Note: the PDK is modified. The flow below ran on IHP SG13G2 with a modified .lib file, in which the cells' delays, pin capacitances and power were randomly rescaled. The results are therefore not those of the original IHP SG13G2. The other PDK files (.lef, .gds, wire RC) are unchanged.

`config.mk`:
```
export PLATFORM = ihp-sg13g2
export DESIGN_NAME = mips_fetch
export DESIGN_NICKNAME = d
export VERILOG_FILES = /design/src/rtl/mips_fetch.sv
export SDC_FILE = /design/constraint.sdc
export NUM_CORES = 1
export LEC_CHECK = 0
export ABC_AREA = 1
export ABC_CLOCK_PERIOD_IN_PS = 2190
export BUFFER_PORTS_ARGS = -buffer_cell sg13g2_buf_2
export CORE_ASPECT_RATIO = 1.1
export CORE_MARGIN = 30
export CORE_UTILIZATION = 48
export DETAILED_ROUTE_END_ITERATION = 12
export GPL_TIMING_DRIVEN = 0
export LIB_FILES = /design/modified/sg13g2_stdcell_typ_1p20V_25C.lib
export PLACE_DENSITY = 0.74
export SLEW_MARGIN = 10
export SYNTH_ARGS = -nofsm -noshare
export SYNTH_HDL_FRONTEND = slang
export SYNTH_SLANG_ARGS = --single-unit
```
`constraint.sdc`:
```
create_clock -name clk -period 2.19 [get_ports clk]
set_clock_uncertainty 0.1 [all_clocks]
set_input_delay 0.1095 -clock clk [delete_from_list [all_inputs] [get_ports clk]]
set_output_delay 0.1095 -clock clk [all_outputs]
set_load 0.02 [all_outputs]
```
`src/rtl/mips_fetch.sv`:
```
// rtl/mips_fetch.sv - MIPS instruction-fetch stage: PC, single-outstanding imem fetch, next-PC select
// State-decoded handshake outputs; next PC is resolved when execute retires the held instruction.
module mips_fetch #(
  parameter logic [31:0] RESET_PC = 32'h0040_0000
) (
  input  logic        clk,
  input  logic        reset,
  output logic        imem_req,
  output logic [31:0] imem_addr,
  input  logic        imem_ready,
  input  logic        imem_rvalid,
  input  logic [31:0] imem_rdata,
  output logic [31:0] pc,
  output logic [31:0] inst,
  output logic [31:0] inst_pc,
  output logic [5:0]  opcode,
  output logic [5:0]  funct,
  output logic        inst_valid,
  input  logic        inst_ready,
  input  logic [1:0]  control_type,
  input  logic [31:0] rs_data,
  output logic        fault
);

  typedef enum logic [1:0] {
    S_FETCH = 2'd0,
    S_WAIT  = 2'd1,
    S_HOLD  = 2'd2,
    S_FAULT = 2'd3
  } state_t;

  localparam logic [1:0] CT_FALL = 2'b00;
  localparam logic [1:0] CT_BR   = 2'b01;
  localparam logic [1:0] CT_J    = 2'b10;
  localparam logic [1:0] CT_JR   = 2'b11;

  state_t      state, state_nxt;
  logic [31:0] pc_q, pc_nxt;
  logic [31:0] inst_q, inst_nxt;
  logic [31:0] inst_pc_q, inst_pc_nxt;
  logic [31:0] pc4;
  logic [31:0] br_off;
  logic [31:0] target;
  logic        jr_misaligned;

  // Target candidates are derived from the held instruction, never from imem_rdata.
  always_comb begin
    pc4    = inst_pc_q + 32'd4;
    br_off = {{14{inst_q[15]}}, inst_q[15:0], 2'b00};
    target = pc4;
    case (control_type)
      CT_FALL: target = pc4;
      CT_BR:   target = pc4 + br_off;
      CT_J:    target = {pc4[31:28], inst_q[25:0], 2'b00};
      CT_JR:   target = rs_data;
      default: target = pc4;
    endcase
    jr_misaligned = (control_type == CT_JR) && (rs_data[1:0] != 2'b00);
  end

  always_comb begin
    state_nxt   = state;
    pc_nxt      = pc_q;
    inst_nxt    = inst_q;
    inst_pc_nxt = inst_pc_q;
    case (state)
      S_FETCH: begin
        if (imem_ready) begin
          state_nxt = S_WAIT;
        end
      end
      S_WAIT: begin
        if (imem_rvalid) begin
          inst_nxt    = imem_rdata;
          inst_pc_nxt = pc_q;
          state_nxt   = S_HOLD;
        end
      end
      S_HOLD: begin
        if (inst_ready) begin
          if (jr_misaligned) begin
            state_nxt = S_FAULT;
          end else begin
            pc_nxt    = target;
            state_nxt = S_FETCH;
          end
        end
      end
      S_FAULT: begin
        state_nxt = S_FAULT;
      end
      default: begin
        state_nxt = S_FETCH;
      end
    endcase
  end

  always_ff @(posedge clk) begin
    if (reset) begin
      state     <= S_FETCH;
      pc_q      <= RESET_PC;
      inst_q    <= 32'd0;
      inst_pc_q <= 32'd0;
    end else begin
      state     <= state_nxt;
      pc_q      <= pc_nxt;
      inst_q    <= inst_nxt;
      inst_pc_q <= inst_pc_nxt;
    end
  end

  // Handshake and status outputs come straight from registers only.
  assign imem_req   = (state == S_FETCH);
  assign imem_addr  = pc_q;
  assign inst_valid = (state == S_HOLD);
  assign fault      = (state == S_FAULT);
  assign pc         = pc_q;
  assign inst       = inst_q;
  assign inst_pc    = inst_pc_q;
  assign opcode     = inst_q[31:26];
  assign funct      = inst_q[5:0];

endmodule

```
`ihp-sg13g2_excerpts/config.mk`:
```
# Some lines of ihp-sg13g2/config.mk
# The design's config.mk overrides what is set with ?=.
export DONT_USE_CELLS += \
sg13g2_lgcp_1 \
sg13g2_sighold \
sg13g2_slgcp_1 \
sg13g2_dfrbp_2
export MIN_ROUTING_LAYER    ?= Metal2
export MAX_ROUTING_LAYER    ?= Metal5
```
`ihp-sg13g2_excerpts/tech.lef`:
```
# Some lines of ihp-sg13g2/lef/sg13g2_tech.lef
LAYER Metal1
  TYPE ROUTING ;
  DIRECTION HORIZONTAL ;
  PITCH 0.42 ;
  WIDTH 0.16 ;
END Metal1
LAYER Metal2
  TYPE ROUTING ;
  DIRECTION VERTICAL ;
  PITCH 0.48 ;
  WIDTH 0.20 ;
END Metal2
LAYER Metal3
  TYPE ROUTING ;
  DIRECTION HORIZONTAL ;
  PITCH 0.42 ;
  WIDTH 0.20 ;
END Metal3
LAYER Metal4
  TYPE ROUTING ;
  DIRECTION VERTICAL ;
  PITCH 0.48 ;
  WIDTH 0.20 ;
END Metal4
LAYER Metal5
  TYPE ROUTING ;
  DIRECTION HORIZONTAL ;
  PITCH 0.42 ;
  WIDTH 0.20 ;
END Metal5
# Some lines of ihp-sg13g2/lef/sg13g2_stdcell.lef
SITE CoreSite
  CLASS CORE ;
  SIZE 0.48 BY 3.78 ;
END CoreSite
```
`ihp-sg13g2_excerpts/setRC.tcl`:
```
# Some lines of ihp-sg13g2/setRC.tcl
# Resistance in kohm and capacitance in pF, per um of wire. Final timing uses extracted values instead.
set_layer_rc -layer Metal2 -resistance 2.53519E-03 -capacitance 1.69121E-04
set_layer_rc -layer Metal3 -resistance 1.54329E-03 -capacitance 1.82832E-04
set_layer_rc -layer Metal4 -resistance 6.31424E-04 -capacitance 1.66454E-04
set_layer_rc -layer Metal5 -resistance 6.84051E-04 -capacitance 8.57431E-05
set_wire_rc -signal -resistance 2.07259E-03 -capacitance 1.73072E-04
set_wire_rc -clock -resistance 2.48603E-03 -capacitance 1.44812E-04
```
`ihp-sg13g2_excerpts/modified/cells.lib`:
```
/* Modified .lib (not the original IHP SG13G2 values) */
/* An excerpt, not the whole library; the values are the modified ones that the flow read. Cells:
   for some kinds of gate, the type with the most total area after synthesis of run 1. It also
   covers part of the worst setup path after synthesis of run 1. Delay tables are given for some
   arcs of that path, cut to the rows and columns near its slews and loads. Further tables are
   examples, with their first few index points only. Everything else is left out. */
/* /design/modified/sg13g2_stdcell_typ_1p20V_25C.lib (modified) */
library (sg13g2_stdcell_typ_1p20V_25C) {
  delay_model : table_lookup;
  capacitive_load_unit (1,pf);
  leakage_power_unit : "1pW";
  time_unit : "1ns";
  voltage_unit : "1V";
  input_threshold_pct_fall : 50;
  input_threshold_pct_rise : 50;
  nom_voltage : 1.2;
  output_threshold_pct_fall : 50;
  output_threshold_pct_rise : 50;
  slew_lower_threshold_pct_fall : 20;
  slew_lower_threshold_pct_rise : 20;
  slew_upper_threshold_pct_fall : 80;
  slew_upper_threshold_pct_rise : 80;
  power_lut_template (POWER_7x7ds1) {
    variable_1 : input_transition_time;
    variable_2 : total_output_net_capacitance;
  }
  lu_table_template (TIMING_DELAY_7x7ds1) {
    variable_1 : input_net_transition;
    variable_2 : total_output_net_capacitance;
  }
  power_lut_template (passive_POWER_7x1ds1) {
    variable_1 : input_transition_time;
  }
  cell (sg13g2_a21oi_1) {
    area : 9.072;
    cell_leakage_power : 99.595;
    pin (Y) {
      direction : "output";
      function : "!((A1*A2)+B1)";
      timing () {
        related_pin : "A1";
        timing_sense : negative_unate;
        timing_type : combinational;
        cell_rise (TIMING_DELAY_7x7ds1) {
          index_1 ("0.0186, 0.0966");
          index_2 ("0.001, 0.0234, 0.039");
          values ( \
            "0.0248624, 0.0947126, 0.14243", \
            "0.0385033, 0.111916, 0.159858" \
          );
        }
      }
      internal_power () {
        related_pin : "B1";
        rise_power (POWER_7x7ds1) {
          index_1 ("0.0186, 0.0966");
          index_2 ("0.001, 0.0234");
          values ( \
            "0.00200635, 0.00240666", \
            "0.00195317, 0.00218401" \
          );
        }
      }
    }
    pin (A1) {
      direction : "input";
      capacitance : 0.00367698;
    }
    pin (A2) {
      direction : "input";
      capacitance : 0.00372038;
    }
    pin (B1) {
      direction : "input";
      capacitance : 0.00351151;
    }
  }
  cell (sg13g2_and2_1) {
    area : 9.072;
    cell_leakage_power : 116.969;
    pin (X) {
      direction : "output";
      function : "(A*B)";
      timing () {
        related_pin : "A";
        timing_sense : positive_unate;
        timing_type : combinational;
        cell_rise (TIMING_DELAY_7x7ds1) {
          index_1 ("0.0186, 0.0966, 0.174");
          index_2 ("0.001, 0.0234");
          values ( \
            "0.0411044, 0.0837508", \
            "0.0610621, 0.104312", \
            "0.0741588, 0.117921" \
          );
        }
      }
    }
    pin (A) {
      direction : "input";
      capacitance : 0.00274596;
    }
    pin (B) {
      direction : "input";
      capacitance : 0.00273901;
    }
  }
  cell (sg13g2_buf_1) {
    area : 7.2576;
    cell_leakage_power : 70.6029;
    pin (X) {
      direction : "output";
      function : "A";
    }
    pin (A) {
      direction : "input";
      capacitance : 0.0026029;
    }
  }
  cell (sg13g2_buf_4) {
    area : 14.5152;
    pin (X) {
      direction : "output";
      function : "A";
      timing () {
        related_pin : "A";
        timing_sense : positive_unate;
        timing_type : combinational;
        cell_fall (TIMING_DELAY_7x7ds1) {
          index_1 ("0.0186, 0.0966, 0.174");
          index_2 ("0.001, 0.0936");
          values ( \
            "0.0362179, 0.0734547", \
            "0.0579102, 0.0957319", \
            "0.0722245, 0.111256" \
          );
        }
      }
    }
    pin (A) {
      direction : "input";
      capacitance : 0.00425747;
    }
  }
  cell (sg13g2_dfrbpq_1) {
    area : 48.9888;
    cell_leakage_power : 484.99;
    pin (Q) {
      direction : "output";
      function : "IQ";
      timing () {
        related_pin : "CLK";
        timing_sense : non_unate;
        timing_type : rising_edge;
        cell_rise (TIMING_DELAY_7x7ds1) {
          index_1 ("0.0186, 0.0966, 0.174");
          index_2 ("0.039, 0.0648, 0.108");
          values ( \
            "0.169518, 0.215515, 0.292022", \
            "0.194006, 0.239773, 0.316331", \
            "0.210349, 0.25611, 0.332644" \
          );
        }
      }
    }
    pin (CLK) {
      direction : "input";
      capacitance : 0.00362828;
      internal_power () {
        rise_power (passive_POWER_7x1ds1) {
          index_1 ("0.0186, 0.0966, 0.174");
          values ( \
            "0.0082851, 0.00799537, 0.00801517" \
          );
        }
      }
    }
    pin (D) {
      direction : "input";
      capacitance : 0.0018597;
    }
    pin (RESET_B) {
      direction : "input";
      capacitance : 0.00666352;
    }
    ff (IQ,IQN) {
      clear : "RESET_B'";
      clocked_on : "CLK";
      next_state : "D";
    }
  }
  cell (sg13g2_inv_1) {
    area : 5.4432;
    cell_leakage_power : 44.7323;
    pin (Y) {
      direction : "output";
      function : "!(A)";
    }
    pin (A) {
      direction : "input";
      capacitance : 0.00295347;
    }
  }
  cell (sg13g2_inv_4) {
    area : 10.8864;
    pin (Y) {
      direction : "output";
      function : "!(A)";
      timing () {
        related_pin : "A";
        timing_sense : negative_unate;
        timing_type : combinational;
        cell_rise (TIMING_DELAY_7x7ds1) {
          index_1 ("0.0966, 0.174");
          index_2 ("0.001, 0.0936");
          values ( \
            "0.0211249, 0.0862403", \
            "0.0258202, 0.109031" \
          );
        }
      }
    }
    pin (A) {
      direction : "input";
      capacitance : 0.0115577;
    }
  }
  cell (sg13g2_nand2_1) {
    area : 7.2576;
    cell_leakage_power : 103.994;
    pin (Y) {
      direction : "output";
      function : "!(A*B)";
      internal_power () {
        related_pin : "B";
        rise_power (POWER_7x7ds1) {
          index_1 ("0.0186, 0.0966");
          index_2 ("0.001, 0.0234");
          values ( \
            "0.00161125, 0.00173311", \
            "0.00148524, 0.00162067" \
          );
        }
      }
    }
    pin (A) {
      direction : "input";
      capacitance : 0.00337654;
    }
    pin (B) {
      direction : "input";
      capacitance : 0.0034844;
    }
  }
  cell (sg13g2_nand2b_2) {
    area : 14.5152;
    pin (Y) {
      direction : "output";
      function : "!(!A_N*B)";
      timing () {
        related_pin : "B";
        timing_sense : negative_unate;
        timing_type : combinational;
        cell_rise (TIMING_DELAY_7x7ds1) {
          index_1 ("0.0186, 0.0966, 0.174");
          index_2 ("0.001, 0.0468, 0.078");
          values ( \
            "0.0109315, 0.0467152, 0.0700985", \
            "0.0208798, 0.0697853, 0.0939881", \
            "0.0257188, 0.0879136, 0.115022" \
          );
        }
      }
    }
    pin (A_N) {
      direction : "input";
      capacitance : 0.00257363;
    }
    pin (B) {
      direction : "input";
      capacitance : 0.00657032;
    }
  }
  cell (sg13g2_nor2_1) {
    area : 7.2576;
    cell_leakage_power : 105.313;
    pin (Y) {
      direction : "output";
      function : "!(A+B)";
    }
    pin (A) {
      direction : "input";
      capacitance : 0.00285824;
    }
    pin (B) {
      direction : "input";
      capacitance : 0.00274392;
    }
  }
  cell (sg13g2_nor2_2) {
    area : 10.8864;
    pin (Y) {
      direction : "output";
      function : "!(A+B)";
      timing () {
        related_pin : "B";
        timing_sense : negative_unate;
        timing_type : combinational;
        cell_rise (TIMING_DELAY_7x7ds1) {
          index_1 ("0.0186, 0.0966, 0.174");
          index_2 ("0.001, 0.0234");
          values ( \
            "0.0239169, 0.0764742", \
            "0.0397204, 0.102596", \
            "0.0478524, 0.124442" \
          );
        }
      }
    }
    pin (A) {
      direction : "input";
      capacitance : 0.00545512;
    }
    pin (B) {
      direction : "input";
      capacitance : 0.00526806;
    }
  }
  cell (sg13g2_o21ai_1) {
    area : 9.072;
    cell_leakage_power : 101.312;
    pin (Y) {
      direction : "output";
      function : "!((A1+A2)*B1)";
      timing () {
        related_pin : "A1";
        timing_sense : negative_unate;
        timing_type : combinational;
        cell_rise (TIMING_DELAY_7x7ds1) {
          index_1 ("0.0186, 0.0966, 0.174");
          index_2 ("0.001, 0.0234, 0.039");
          values ( \
            "0.0474575, 0.158775, 0.234999", \
            "0.0676973, 0.181783, 0.258207", \
            "0.0808576, 0.201473, 0.278177" \
          );
        }
      }
    }
    pin (A1) {
      direction : "input";
      capacitance : 0.00455159;
    }
    pin (A2) {
      direction : "input";
      capacitance : 0.00450981;
    }
    pin (B1) {
      direction : "input";
      capacitance : 0.004333;
    }
  }
  cell (sg13g2_tiehi) {
    area : 7.2576;
    cell_leakage_power : 36.5816;
    pin (L_HI) {
      direction : "output";
      function : "1";
    }
  }
  cell (sg13g2_xnor2_1) {
    area : 14.5152;
    cell_leakage_power : 118.808;
    pin (Y) {
      direction : "output";
      function : "!(A^B)";
      timing () {
        related_pin : "A";
        timing_sense : non_unate;
        timing_type : combinational;
        cell_rise (TIMING_DELAY_7x7ds1) {
          index_1 ("0.0186, 0.0966, 0.174");
          index_2 ("0.001, 0.0234");
          values ( \
            "0.041885, 0.14354", \
            "0.0630921, 0.168309", \
            "0.0762663, 0.189703" \
          );
        }
      }
    }
    pin (A) {
      direction : "input";
      capacitance : 0.00646506;
    }
    pin (B) {
      direction : "input";
      capacitance : 0.00585156;
    }
  }
}
```
Results with the modified .lib:
# Word-level counts from Yosys, hierarchy flattened
# Index checks and enable logic that the tools add are counted.
# classes
n_reduce_logical	7
mux	6
bitwise	1
n_addsub	2
multipliers	0
div_mod_pow	0
magnitude_cmp	0
n_eq_ne	9
n_shift	0
# ops
op	n
case mux 32 bit (4 select lines)	1
adder 32 x 3 -> 32 bit (second input constant)	1
adder 32 bit	1
equality test 2 bit (second input constant)	4
two-way mux 2 bit	4
case mux 2 bit (4 select lines)	1
AND reduction 3 bit	2
equality test 2 x 1 -> 1 bit (second input constant)	2
zero test 2 bit	2
inequality test 2 x 1 -> 1 bit (second input constant)	2
inequality test 2 bit (second input constant)	1
AND reduction 2 bit	1
nonzero test 2 bit	1
logical AND 1 bit	1
NOT 1 bit	1
# totals
memories	0
latch_bits	0
word_cells	29
romBits	0
mem_bits_rw	0
ff_bits	98

# Logic depth before layout (Yosys ltp)
# Gate-level depths: netlist of run 1.
# logic_depth
word_depth	5
depth_mapped	37

# Least setup slack after synthesis of run 1
# OpenSTA, ideal clock, no wires.
# synth_path
kind	register to register
startpoint	register inst_pc_q[2] (netlist: inst_pc[2])
endpoint	register pc_q[31] (netlist: imem_addr[31])
required_time_ns	2.015
t_arrival_ns	1.474
path_buffers	1
setup_slack_ns	0.541
setup_ns	0.075
period_less_slack_ns	1.649
stages_incl_launch_ff	35
path_cell_list	dfrbpq_1 -> nand3_1 -> buf_4 -> nor2_2 -> nand4_1 -> inv_4 -> nand3_1 -> nand2b_2 -> nand2_2 -> inv_4 -> nand2_2 -> nand2_2 -> inv_2 -> nand3_1 -> nand2_2 -> nand3_1 -> nand2_2 -> nand3_1 -> nand2_2 -> nand4_1 -> nand2_1 -> nand2_2 -> nand2_2 -> a21oi_2 -> nor2_2 -> nand2_2 -> nand2_2 -> nand3_1 -> nand2_2 -> nand3_1 -> nand2b_2 -> nand3_1 -> nand3_1 -> nand3_1 -> a21oi_1
# synth_via
elab_chain_cells	3
# synth_lines
item	line_no	source
start: declaration	40	logic [31:0] inst_pc_q, inst_pc_nxt;
start signal: assignment	108	inst_pc_q <= inst_pc_nxt;
adder 32 x 3 -> 32 bit (*)	48	pc4 = inst_pc_q + 32'd4;
adder 32 bit	53	CT_BR: target = pc4 + br_off;
case mux 32 bit (4 select lines) (*)	51	case (control_type)
end signal: assignment	106	pc_q <= pc_nxt;
end: declaration	38	logic [31:0] pc_q, pc_nxt;
# Mark *: on every way between the ends. The rest lies on a longest branch, timed or not.
# A chain may end at the register's enable or synchronous reset.

# Worst setup path in the final report of run 1
# Same ends and word-level chain as after synthesis.

# The excerpt's cells in the synthesized netlist of run 1
# synth_cells_by_type
lib_cell	n	total_area_um2
dfrbpq_1	98	4800.9
nand2_1	234	1698.3
a21oi_1	121	1097.7
o21ai_1	108	979.8
inv_1	150	816.5
buf_1	86	624.2
nor2_1	20	145.2
nor2_2	9	98.0
buf_4	3	43.5
xnor2_1	3	43.5
inv_4	3	32.7
nand2b_2	2	29.0
and2_1	2	18.1
tiehi	1	7.3
other types (14)	173	1734.4
all cells	1013	12169.0

# Worst setup path after synthesis of run 1, arc by arc
# OpenSTA, ideal clock, no wires.
# synth_path_start
kind	register to register
launch_clk_at_ns	0.0000
# synth_path_arcs
lib_cell	arc	edges	input_transition_ns	fanout	output_load_pF	arc_delay_ns	t_out_ns
dfrbpq_1	CLK to Q	rise to rise	0.0000	7	0.0410	0.1672	0.1672
nand3_1	A to Y	rise to fall	0.1110	1	0.0041	0.0503	0.2175
buf_4	A to X	fall to fall	0.0397	6	0.0212	0.0502	0.2678
nor2_2	B to Y	fall to rise	0.0184	3	0.0102	0.0455	0.3133
nand4_1	A to Y	rise to fall	0.0462	5	0.0248	0.1399	0.4532
inv_4	A to Y	fall to rise	0.1614	4	0.0169	0.0388	0.4920
nand3_1	A to Y	rise to fall	0.0324	3	0.0092	0.0535	0.5456
nand2b_2	A_N to Y	fall to fall	0.0566	3	0.0149	0.0726	0.6182
nand2_2	A to Y	fall to rise	0.0357	2	0.0184	0.0279	0.6461
inv_4	A to Y	rise to fall	0.0280	2	0.0098	0.0162	0.6622
nand2_2	A to Y	fall to rise	0.0105	3	0.0139	0.0197	0.6820
nand2_2	A to Y	rise to fall	0.0270	1	0.0057	0.0220	0.7039
[11 not listed]	-	-	-	-	-	-	-
a21oi_2	A1 to Y	rise to fall	0.0281	2	0.0085	0.0295	1.1164
nor2_2	B to Y	fall to rise	0.0243	2	0.0093	0.0448	1.1612
nand2_2	A to Y	rise to fall	0.0438	1	0.0064	0.0255	1.1867
nand2_2	A to Y	fall to rise	0.0196	4	0.0152	0.0223	1.2090
nand3_1	A to Y	rise to fall	0.0229	1	0.0064	0.0424	1.2514
nand2_2	A to Y	fall to rise	0.0437	3	0.0118	0.0237	1.2752
nand3_1	A to Y	rise to fall	0.0215	1	0.0065	0.0422	1.3174
nand2b_2	B to Y	fall to rise	0.0422	3	0.0118	0.0233	1.3407
nand3_1	A to Y	rise to fall	0.0226	2	0.0066	0.0431	1.3838
nand3_1	A to Y	fall to rise	0.0428	1	0.0036	0.0222	1.4060
nand3_1	B to Y	rise to fall	0.0215	1	0.0037	0.0382	1.4442
a21oi_1	A1 to Y	fall to rise	0.0303	1	0.0018	0.0296	1.4738
# synth_capture
t_arrival_ns	1.4738
required_time_ns	2.0152
setup_slack_ns	0.5414

Results with the modified .lib:
==> reports/metrics.cfg, run 1 <==
[run_status]
status=finished with violations
violations=max-fanout violations

[pwr]
p_comb_frac=0.239
switching_share=0.301
clockPowerShare=0.376
total_power_mw=5.55
pwr-share-seq=0.385
ir_drop_v=0.0124
internal_power_mw=3.88
p_sw_mw=1.67
powerDensity_nw_per_um2=327
p_leak_nw=436

[synth]
ys_warn_count=1
synth_flop_cell=dfrbpq_1
syn_inst=1013
netlist_top_cells_area=dfrbpq_1 39%, nand2_1 14%, a21oi_1 9.0%, o21ai_1 8.1%, inv_1 6.7%
synth_area_per_cell_um2=12.0
synth_largest_area_cell=dfrbpq_1
synth_comb_area_leader=simple AND/OR/NAND/NOR gates
syn-cell-area_um2=12200
synth_cell_types=28
synth-simple-area-share=0.287
yosysTopAreaCellShare=0.395
yosysMostFrequentCell=nand2_1
synth_xor_area_frac=0.00358
synthTopCellsByCount=234 x nand2_1, 150 x inv_1, 121 x a21oi_1
synth_compound_area_frac=0.180
synth-seq-cells=98
ys_seq_area_frac=0.395
synthMuxAreaShare=0

[floorplanning]
die_h_um=227
initial_core_util=0.484
die-area_um2=48100
die_x_um=212
core_um2=25100
row_count=44
tapCellCount=0
io_pins=214

[grt]
grt_overflow=0
grt_pass1_wl_um=57400
antenna_found_initial=0
grt_max_degree=17
grt_usage=0.107
grt_pass1_vias=7691

[sta]
setup_violations=0
slew_headroom=0.875
fin_ws_ps=203
fmax_mhz=503
tns_ps=0
rsz0062_at_grt=false
final_max_slew_viol_count=0
timing.final.crit_share=0.907
tightest_slew_ps=314
drv_fanout=1
period_minus_slack_ps=1990
hold_viol=0

[worst_setup_path]
crit_path_end_kind=register
required_ps=2190
r2r_start=inst_pc[2]$_SDFFE_PP0P_
crit_path_max_fanout=7
slowest_delay_ps=190
cp_slowest_cell=nand4_1
worst-r2r-cell-count=27
reg2reg_slack_ps=200
critPathKind=register to register
r2r-end=imem_addr[31]$_SDFFE_PP0P_
cp-startpoint=inst_pc[2]$_SDFFE_PP0P_
crit_path_start_kind=register
arrival_ps=1980
crit_top_cell=nand3_1

[clock_network]
cts-root-buf=buf_8
insertion_delay_ps=180
clkSinkCount=98
cts_max_level=4
hold_buffers=58
numCtsBuffers=17
post_cts_resized=0
cts_setup_buffers=0
tritoncts=built
clk_pin_slew_ps=20
ctsLongestPathBuffers=2

[place]
dp_hpwl_um=31700
place_congestion=0.608
pre_cts_slack_ps=251
portBuffers=212

[worst_hold_path]
min_from=rs_data[26]
hp-class=input pin to register
worstHoldEndpoint=imem_addr[26]$_SDFFE_PP0P_
worstHoldPathCells=5

[routing]
drtIter0Drc=496
wl_per_cell_um=26.9
ant_nets=0
drt_wl_total_um=39100
first_pass_iters=5
remaining_drc_errors=0
vias=7931
vias_per_cell=5.46

[finish]
syn_to_final_growth_pct=39.7
n_antenna_cell=0
finish.net_count=1512
layout-drive-gt1-share=0.213
fillers=1348

[flow_run]
drv_cap=0

-- per-layer routing --
metal / routed length (um) / GRT usage
Metal3: 17100 / 0.169
Metal4: 1960 / 0.000821
Metal5: 0 / 0
Metal2: 20100 / 0.271
-- logic make-up after synthesis --
group           count (synthesis)
simple gates                  416
flops                          98
xor+xnor                        3
other cells                     1
compound gates                238
buf+inv                       257
-- state kept, by name (all words and copies together), names as in the netlist --
name and cells:
imem_addr 32, inst 32, inst_pc 32, state 2
-- area by class of cell --
class / instances / area (um^2) / area share
repair buffers: 312 / 3180 / 0.187
inverters: 166 / 943 / 0.0555
tie cells: 98 / 711 / 0.0418
flip-flops and latches: 98 / 4800 / 0.282
plain buffers: 91 / 686 / 0.0403
clock buffers: 31 / 953 / 0.0560
multi-input cells: 657 / 5730 / 0.337
-- through the flow --
stage | instances | utilization | instance area, um^2 | hold slack, ps
after CTS | 1453 | 0.676 | 17000 | 0.136
after floorplan | 1110 | - | 12900 | 50.0
final | 1453 | 0.676 | 17000 | 11.9
after detailed placement | 1364 | 0.601 | 15100 | 79.2
after global routing | 1453 | 0.676 | 17000 | 3.35
after global placement | 1322 | 0.588 | 14800 | 76.9
-- worst max path at each step --
stage / to / slack (ps) / depth (start not counted)
final: imem_addr[31]$_SDFFE_PP0P_ / 200 / 27
after global routing: imem_addr[31]$_SDFFE_PP0P_ / 20 / 27
after CTS: imem_addr[31]$_SDFFE_PP0P_ / 210 / 28
after detailed placement: imem_addr[30]$_SDFFE_PP0P_ / 250 / 33
after global placement: imem_addr[31]$_SDFFE_PP0P_ / 270 / 28
after floorplan: imem_addr[31]$_SDFFE_PP0P_ / 540 / 34
-- worst max-delay path, delay by kind of cell, from the launching register on --
kind	cells	cell delay [ps]
and+or+nand+nor	20	1280
buffers and inverters	5	230
DFF	1	170
xor gates and xnor gates	1	100
AOI/OAI and AO/OA	1	30
-- cell usage in the layout, fill, tap and decap left out, types with 3 or more instances in the layout --
cell type and instances:
a21oi_1 121, a221oi_1 4, a22oi_1 4, buf_1 128, buf_16 16, buf_2 214
buf_4 17, dfrbpq_1 98, dlygate4sd3_1 58, inv_1 150, inv_2 13, inv_4 3
nand2_1 234, nand2_2 32, nand2b_1 13, nand3_1 59, nand3b_1 9, nand4_1 27
nor2_1 20, nor2_2 9, nor3_1 5, o21ai_1 108, tiehi 98, xnor2_1 3
-- power groups by stage --
stage / registers [mW] / logic [mW] / clock network [mW]
finish: 2.14 / 1.33 / 2.09
global route: 2.15 / 1.46 / 2.19
detailed placement: 2.14 / 1.24 / 0
CTS: 2.14 / 1.32 / 2.11
global placement: 2.14 / 1.17 / 0
floorplan: 2.21 / 0.665 / 0
Note: power is estimated with default switching activity, not from simulation.
==> inputs of run 2 (changes only) <==
Settings changed: CTS_CLUSTER_SIZE from default to 4, PLACE_DENSITY 0.74 to 0.8, REMOVE_ABC_BUFFERS from default to 1.
Results with the modified .lib:
==> run 2 against run 1 <==
  * The run still ends with max-fanout violations unresolved
  * Sequential share of layout area rose by 0.77 points
  * Routed wire length fell by 9.2%
  * Non-clock buffer count fell by 60
==> reports/metrics.cfg, run 2 (synthesis results as in run 1) <==
[finish]
mostFrequentLayoutCells=234 x nand2_1, 213 x buf_2, 150 x inv_1
mostFrequentLayoutCell=nand2_1
n_antenna_cell=0
final_util=0.658
finish.net_count=1452
syn_to_final_growth_pct=36.0
final_area_um2=16500
layout-drive-gt1-share=0.220
fillers=1331

[worst_setup_path]
crit_path_max_fanout=7
critPathKind=register to register
required_ps=2190
arrival_ps=1940
crit_path_end_kind=register
crit_path_start_kind=register
slowest_delay_ps=170
cp_slowest_cell=dfrbpq_1

[grt]
grt_overflow=0
grt_pass1_vias=7404
grt_max_degree=17
antenna_found_initial=0
grt_usage=0.0973
grt_pass1_wl_um=52800

[sta]
hold_viol=0
period_minus_slack_ps=1950
drv_fanout=1
fmax_mhz=514
rsz0062_at_grt=false
fin_ws_ps=245
timing.final.crit_share=0.888
tightest_slew_ps=216
tns_ps=0
final_max_slew_viol_count=0
slew_headroom=0.914
setup_violations=0
hold_ws_ps=12.6

[pwr]
clockPowerShare=0.379
p_sw_mw=1.61
ir_drop_v=0.0114
switching_share=0.295
p_leak_nw=458
internal_power_mw=3.85
powerDensity_nw_per_um2=330
p_comb_frac=0.230
pwr-share-seq=0.390

[place]
place_congestion=0.562
dp_hpwl_um=28500
pre_cts_slack_ps=214
dpl-instance-area_um2=14600
portBuffers=213

[floorplanning]
tapCellCount=0
initial_core_util=0.484
io_pins=214
die_h_um=227
die_x_um=212
core_um2=25100
die-area_um2=48100
row_count=44

[routing]
vias=7702
remaining_drc_errors=0
drtIter0Drc=561
ant_nets=0
first_pass_iters=4
drt_wl_total_um=35500
wl_per_cell_um=25.5
vias_per_cell=5.53

[flow_run]
drv_cap=0

[run_status]
status=finished with violations
violations=max-fanout violations

[clock_network]
clkSinkCount=98
tritoncts=built
cts-root-buf=buf_8
ctsLongestPathBuffers=2
insertion_delay_ps=170
clk_pin_slew_ps=20
numCtsBuffers=17
cts_max_level=4

[worst_hold_path]
hp-class=input pin to register

-- run 2: cell types whose count changed in the layout (fill, tap and decap cells not counted) --
cell / before / now
buf_1: 128 / 71
buf_2: 214 / 213
buf_4: 17 / 15
-- run 2: metrics by stage --
stage	cells	total power, mW
2_1_floorplan	1019	2.84
3_3_place_gp	1232	3.25
3_5_place_dp	1302	3.32
4_1_cts	1391	5.48
5_1_grt	1393	5.70
6_report	1393	5.46
-- run 2: final cells by class --
type,instances,area [um^2],area share
Sequential cell,98,4800,0.290
Timing Repair Buffer,343,3410,0.206
Clock buffer,31,953,0.0576
Inverter,166,943,0.0570
Multi-Input combinational cell,657,5730,0.346
Tie cell,98,711,0.0430
-- run 2: worst max-delay path, delay by kind of cell (launching register included) --
family / cells / cell delay, ps
and+or+nand+nor: 29 / 1430
AOI/OAI and AO/OA: 1 / 40
buffers and inverters: 4 / 120
DFF: 1 / 170
-- run 2: worst paths after layout --
| path | slack (ps) | cells past startpoint | endpoint | from |
|---|---|---|---|---|
| max reg2reg | 240 | 34 | imem_addr[30]$_SDFFE_PP0P_ | inst_pc[2]$_SDFFE_PP0P_ |
| max | 240 | 34 | imem_addr[30]$_SDFFE_PP0P_ | inst_pc[2]$_SDFFE_PP0P_ |
| min reg2reg | 80 | 2 | inst[26]$_SDFFE_PP0P_ | inst[26]$_SDFFE_PP0P_ |
| min | 10 | 5 | imem_addr[27]$_SDFFE_PP0P_ | rs_data[27] |
-- run 2: power groups by stage --
stage / Combinational [mW] / Sequential [mW] / Clock (mW)
2_1_floorplan: 0.595 / 2.25 / 0
3_3_place_gp: 1.11 / 2.14 / 0
3_5_place_dp: 1.18 / 2.14 / 0
4_1_cts: 1.25 / 2.13 / 2.09
5_1_grt: 1.38 / 2.15 / 2.16
6_report: 1.26 / 2.13 / 2.07
-- run 2: timing repair --
item	in CTS	in global routing
setup buffers	0	2
endpoints found under the setup margin	0	2
hold endpoints to repair	56	0
resized for setup	0	0
hold buffers	58	0
-- run 2: routing by layer --
metal   vias to the layer above  routed length (um)  track usage
Metal2                     3441               18400        0.249
Metal1                     3953                   -            -
Metal5                        -                  72            0
Metal3                      303               14900        0.147
Metal4                        5                2060      0.00529
==> inputs of run 3 (changes only) <==
Settings changed: PLACE_DENSITY 0.8 to 0.76.
Results with the modified .lib:
==> run 3 against run 2 <==
  * The flow still finishes with violations (max-fanout violations)
  * Register-to-register slack got worse by 20 ps
  * Flip-flop and latch count did not move
  * Final area rose by 0.64%
  * Utilization rose by 0.42 points
  * Final cell count rose by 0.50%
  * Worst hold slack got worse by 4.8 ps
  * Routed wire length rose by 0.40%
  * Critical path type unchanged
  * Largest power group unchanged
==> reports/metrics.cfg, run 3 (synthesis results as in run 1) <==
[finish]
final_area_um2=16700
mostFrequentLayoutCells=234 x nand2_1, 213 x buf_2, 150 x inv_1
n_antenna_cell=0
mostFrequentLayoutCell=nand2_1
syn_to_final_growth_pct=36.9
layout-drive-gt1-share=0.219
finish.net_count=1459

[clock_network]
tritoncts=built
post_cts_resized=0
clkSinkCount=98
insertion_delay_ps=180
numCtsBuffers=17
ctsLongestPathBuffers=2
cts_max_level=4
cts-root-buf=buf_8
clk_pin_slew_ps=20

[worst_hold_path]
min_from=rs_data[7]
hp-class=input pin to register
worstHoldPathCells=5
worstHoldEndpoint=imem_addr[7]$_SDFFE_PP0P_

[worst_setup_path]
reg2reg_slack_ps=230
critical_path_buf_inv_count=7
critPathKind=register to register
slowest_delay_ps=170
worst-r2r-cell-count=33
r2r-end=imem_addr[30]$_SDFFE_PP0P_
crit_cells=33
crit_family=simple AND/OR/NAND/NOR gates
required_ps=2190
r2r_start=inst_pc[2]$_SDFFE_PP0P_
arrival_ps=1960
crit_path_end_kind=register
cp_slowest_cell=dfrbpq_1
crit_top_cell=nand3_1
crit_path_start_kind=register
crit_path_max_fanout=7

[grt]
grt_overflow=0
grt_pass1_vias=7540
antenna_found_initial=0
gr-usage-metal3=0.152
grt_usage=0.0976
grt_util_metal4=0.00803
grt_pass1_wl_um=53100
grt_max_degree=17
grtUsagemetal2=0.241
grt.busiest_layer=Metal2

[place]
portBuffers=213
place_congestion=0.563
dpl-instance-area_um2=14600
dp_hpwl_um=28000
pre_cts_slack_ps=210

[floorplanning]
die-area_um2=48100
core_um2=25100
tapCellCount=0
die_x_um=212
io_pins=214
initial_core_util=0.484
row_count=44
die_h_um=227

[sta]
fin_ws_ps=229
fmax_mhz=510
hold_viol=0
setup_violations=0
slew_headroom=0.928
timing.final.crit_share=0.895
drv_fanout=1
final_max_slew_viol_count=0
period_minus_slack_ps=1960
rsz0062_at_grt=false
tightest_slew_ps=182

[pwr]
powerDensity_nw_per_um2=329
ir_drop_v=0.00625
p_leak_nw=454

[run_status]
violations=max-fanout violations
status=finished with violations

[routing]
drt_wl_total_um=35600
vias=7575
ant_nets=0
vias_per_cell=5.41
first_pass_iters=4
drtIter0Drc=349
wl_per_cell_um=25.5
remaining_drc_errors=0

[flow_run]
drv_cap=0

run 3: cell count changes in the layout (fill, tap and decap cells not counted), sizes merged:
cell         change
dlygate4sd3      +6
buf              +1
run 3: routing by layer:
metal   vias up  wire length, um  share of wire
Metal2     3384            18300           0.51
Metal5        -                0              0
Metal4        0             1920          0.054
Metal3      235            15400           0.43
Metal1     3956                -              -
run 3: report_power, final:
part | total (mW) | internal [mW] | switching, mW
logic | 1.26 | 0.437 | 0.826
clock network | 2.09 | 1.41 | 0.680
registers | 2.14 | 2.01 | 0.123
run 3: timing repair:
item                                   4_1_cts  5_1_grt
setup endpoints to repair                    0        2
hold buffers                                64        0
endpoints found under the hold margin       61        0
setup buffers                                0        2
run 3: layout make-up:
type / instances / area (um^2)
clock buffers: 31 / 953
multi-input cells: 657 / 5730
tie cells: 98 / 711
fillers: 1302 / 8490
repair buffers: 350 / 3510
flip-flops and latches: 98 / 4800
inverters: 166 / 943
run 3: worst register-to-register path: cells and delay by family, from the launching register on:
kind,cells,stage delay (ps)
AND/OR/NAND/NOR,25,1300
buffers and inverters,7,260
flip-flops,1,170
AO/OA/AOI/OAI,1,40
run 3: per-stage QoR:
step	setup TNS (ps)	std cells	util	hold WS, ps	total power [mW]
after detailed placement	0	1303	0.582	79.5	3.31
after global routing	0	1400	0.662	4.75	5.72
after CTS	0	1398	0.661	0.953	5.49
after global placement	-81880	1232	0.561	76.3	3.26
final	0	1400	0.662	7.76	5.49
after floorplan	-8340	1019	-	50.0	2.84
run 3: how the worst max path moves through the flow:
stage                       startpoint                          to  slack [ps]
2_1_floorplan    state[1]$_SDFFE_PP0P_       state[0]$_SDFFE_PP0P_        -180
3_3_place_gp           control_type[0]  imem_addr[28]$_SDFFE_PP0P_       -1140
3_5_place_dp   inst_pc[2]$_SDFFE_PP0P_  imem_addr[30]$_SDFFE_PP0P_         210
4_1_cts        inst_pc[2]$_SDFFE_PP0P_  imem_addr[30]$_SDFFE_PP0P_         180
5_1_grt        inst_pc[2]$_SDFFE_PP0P_  imem_addr[30]$_SDFFE_PP0P_          50
6_report       inst_pc[2]$_SDFFE_PP0P_  imem_addr[30]$_SDFFE_PP0P_         230
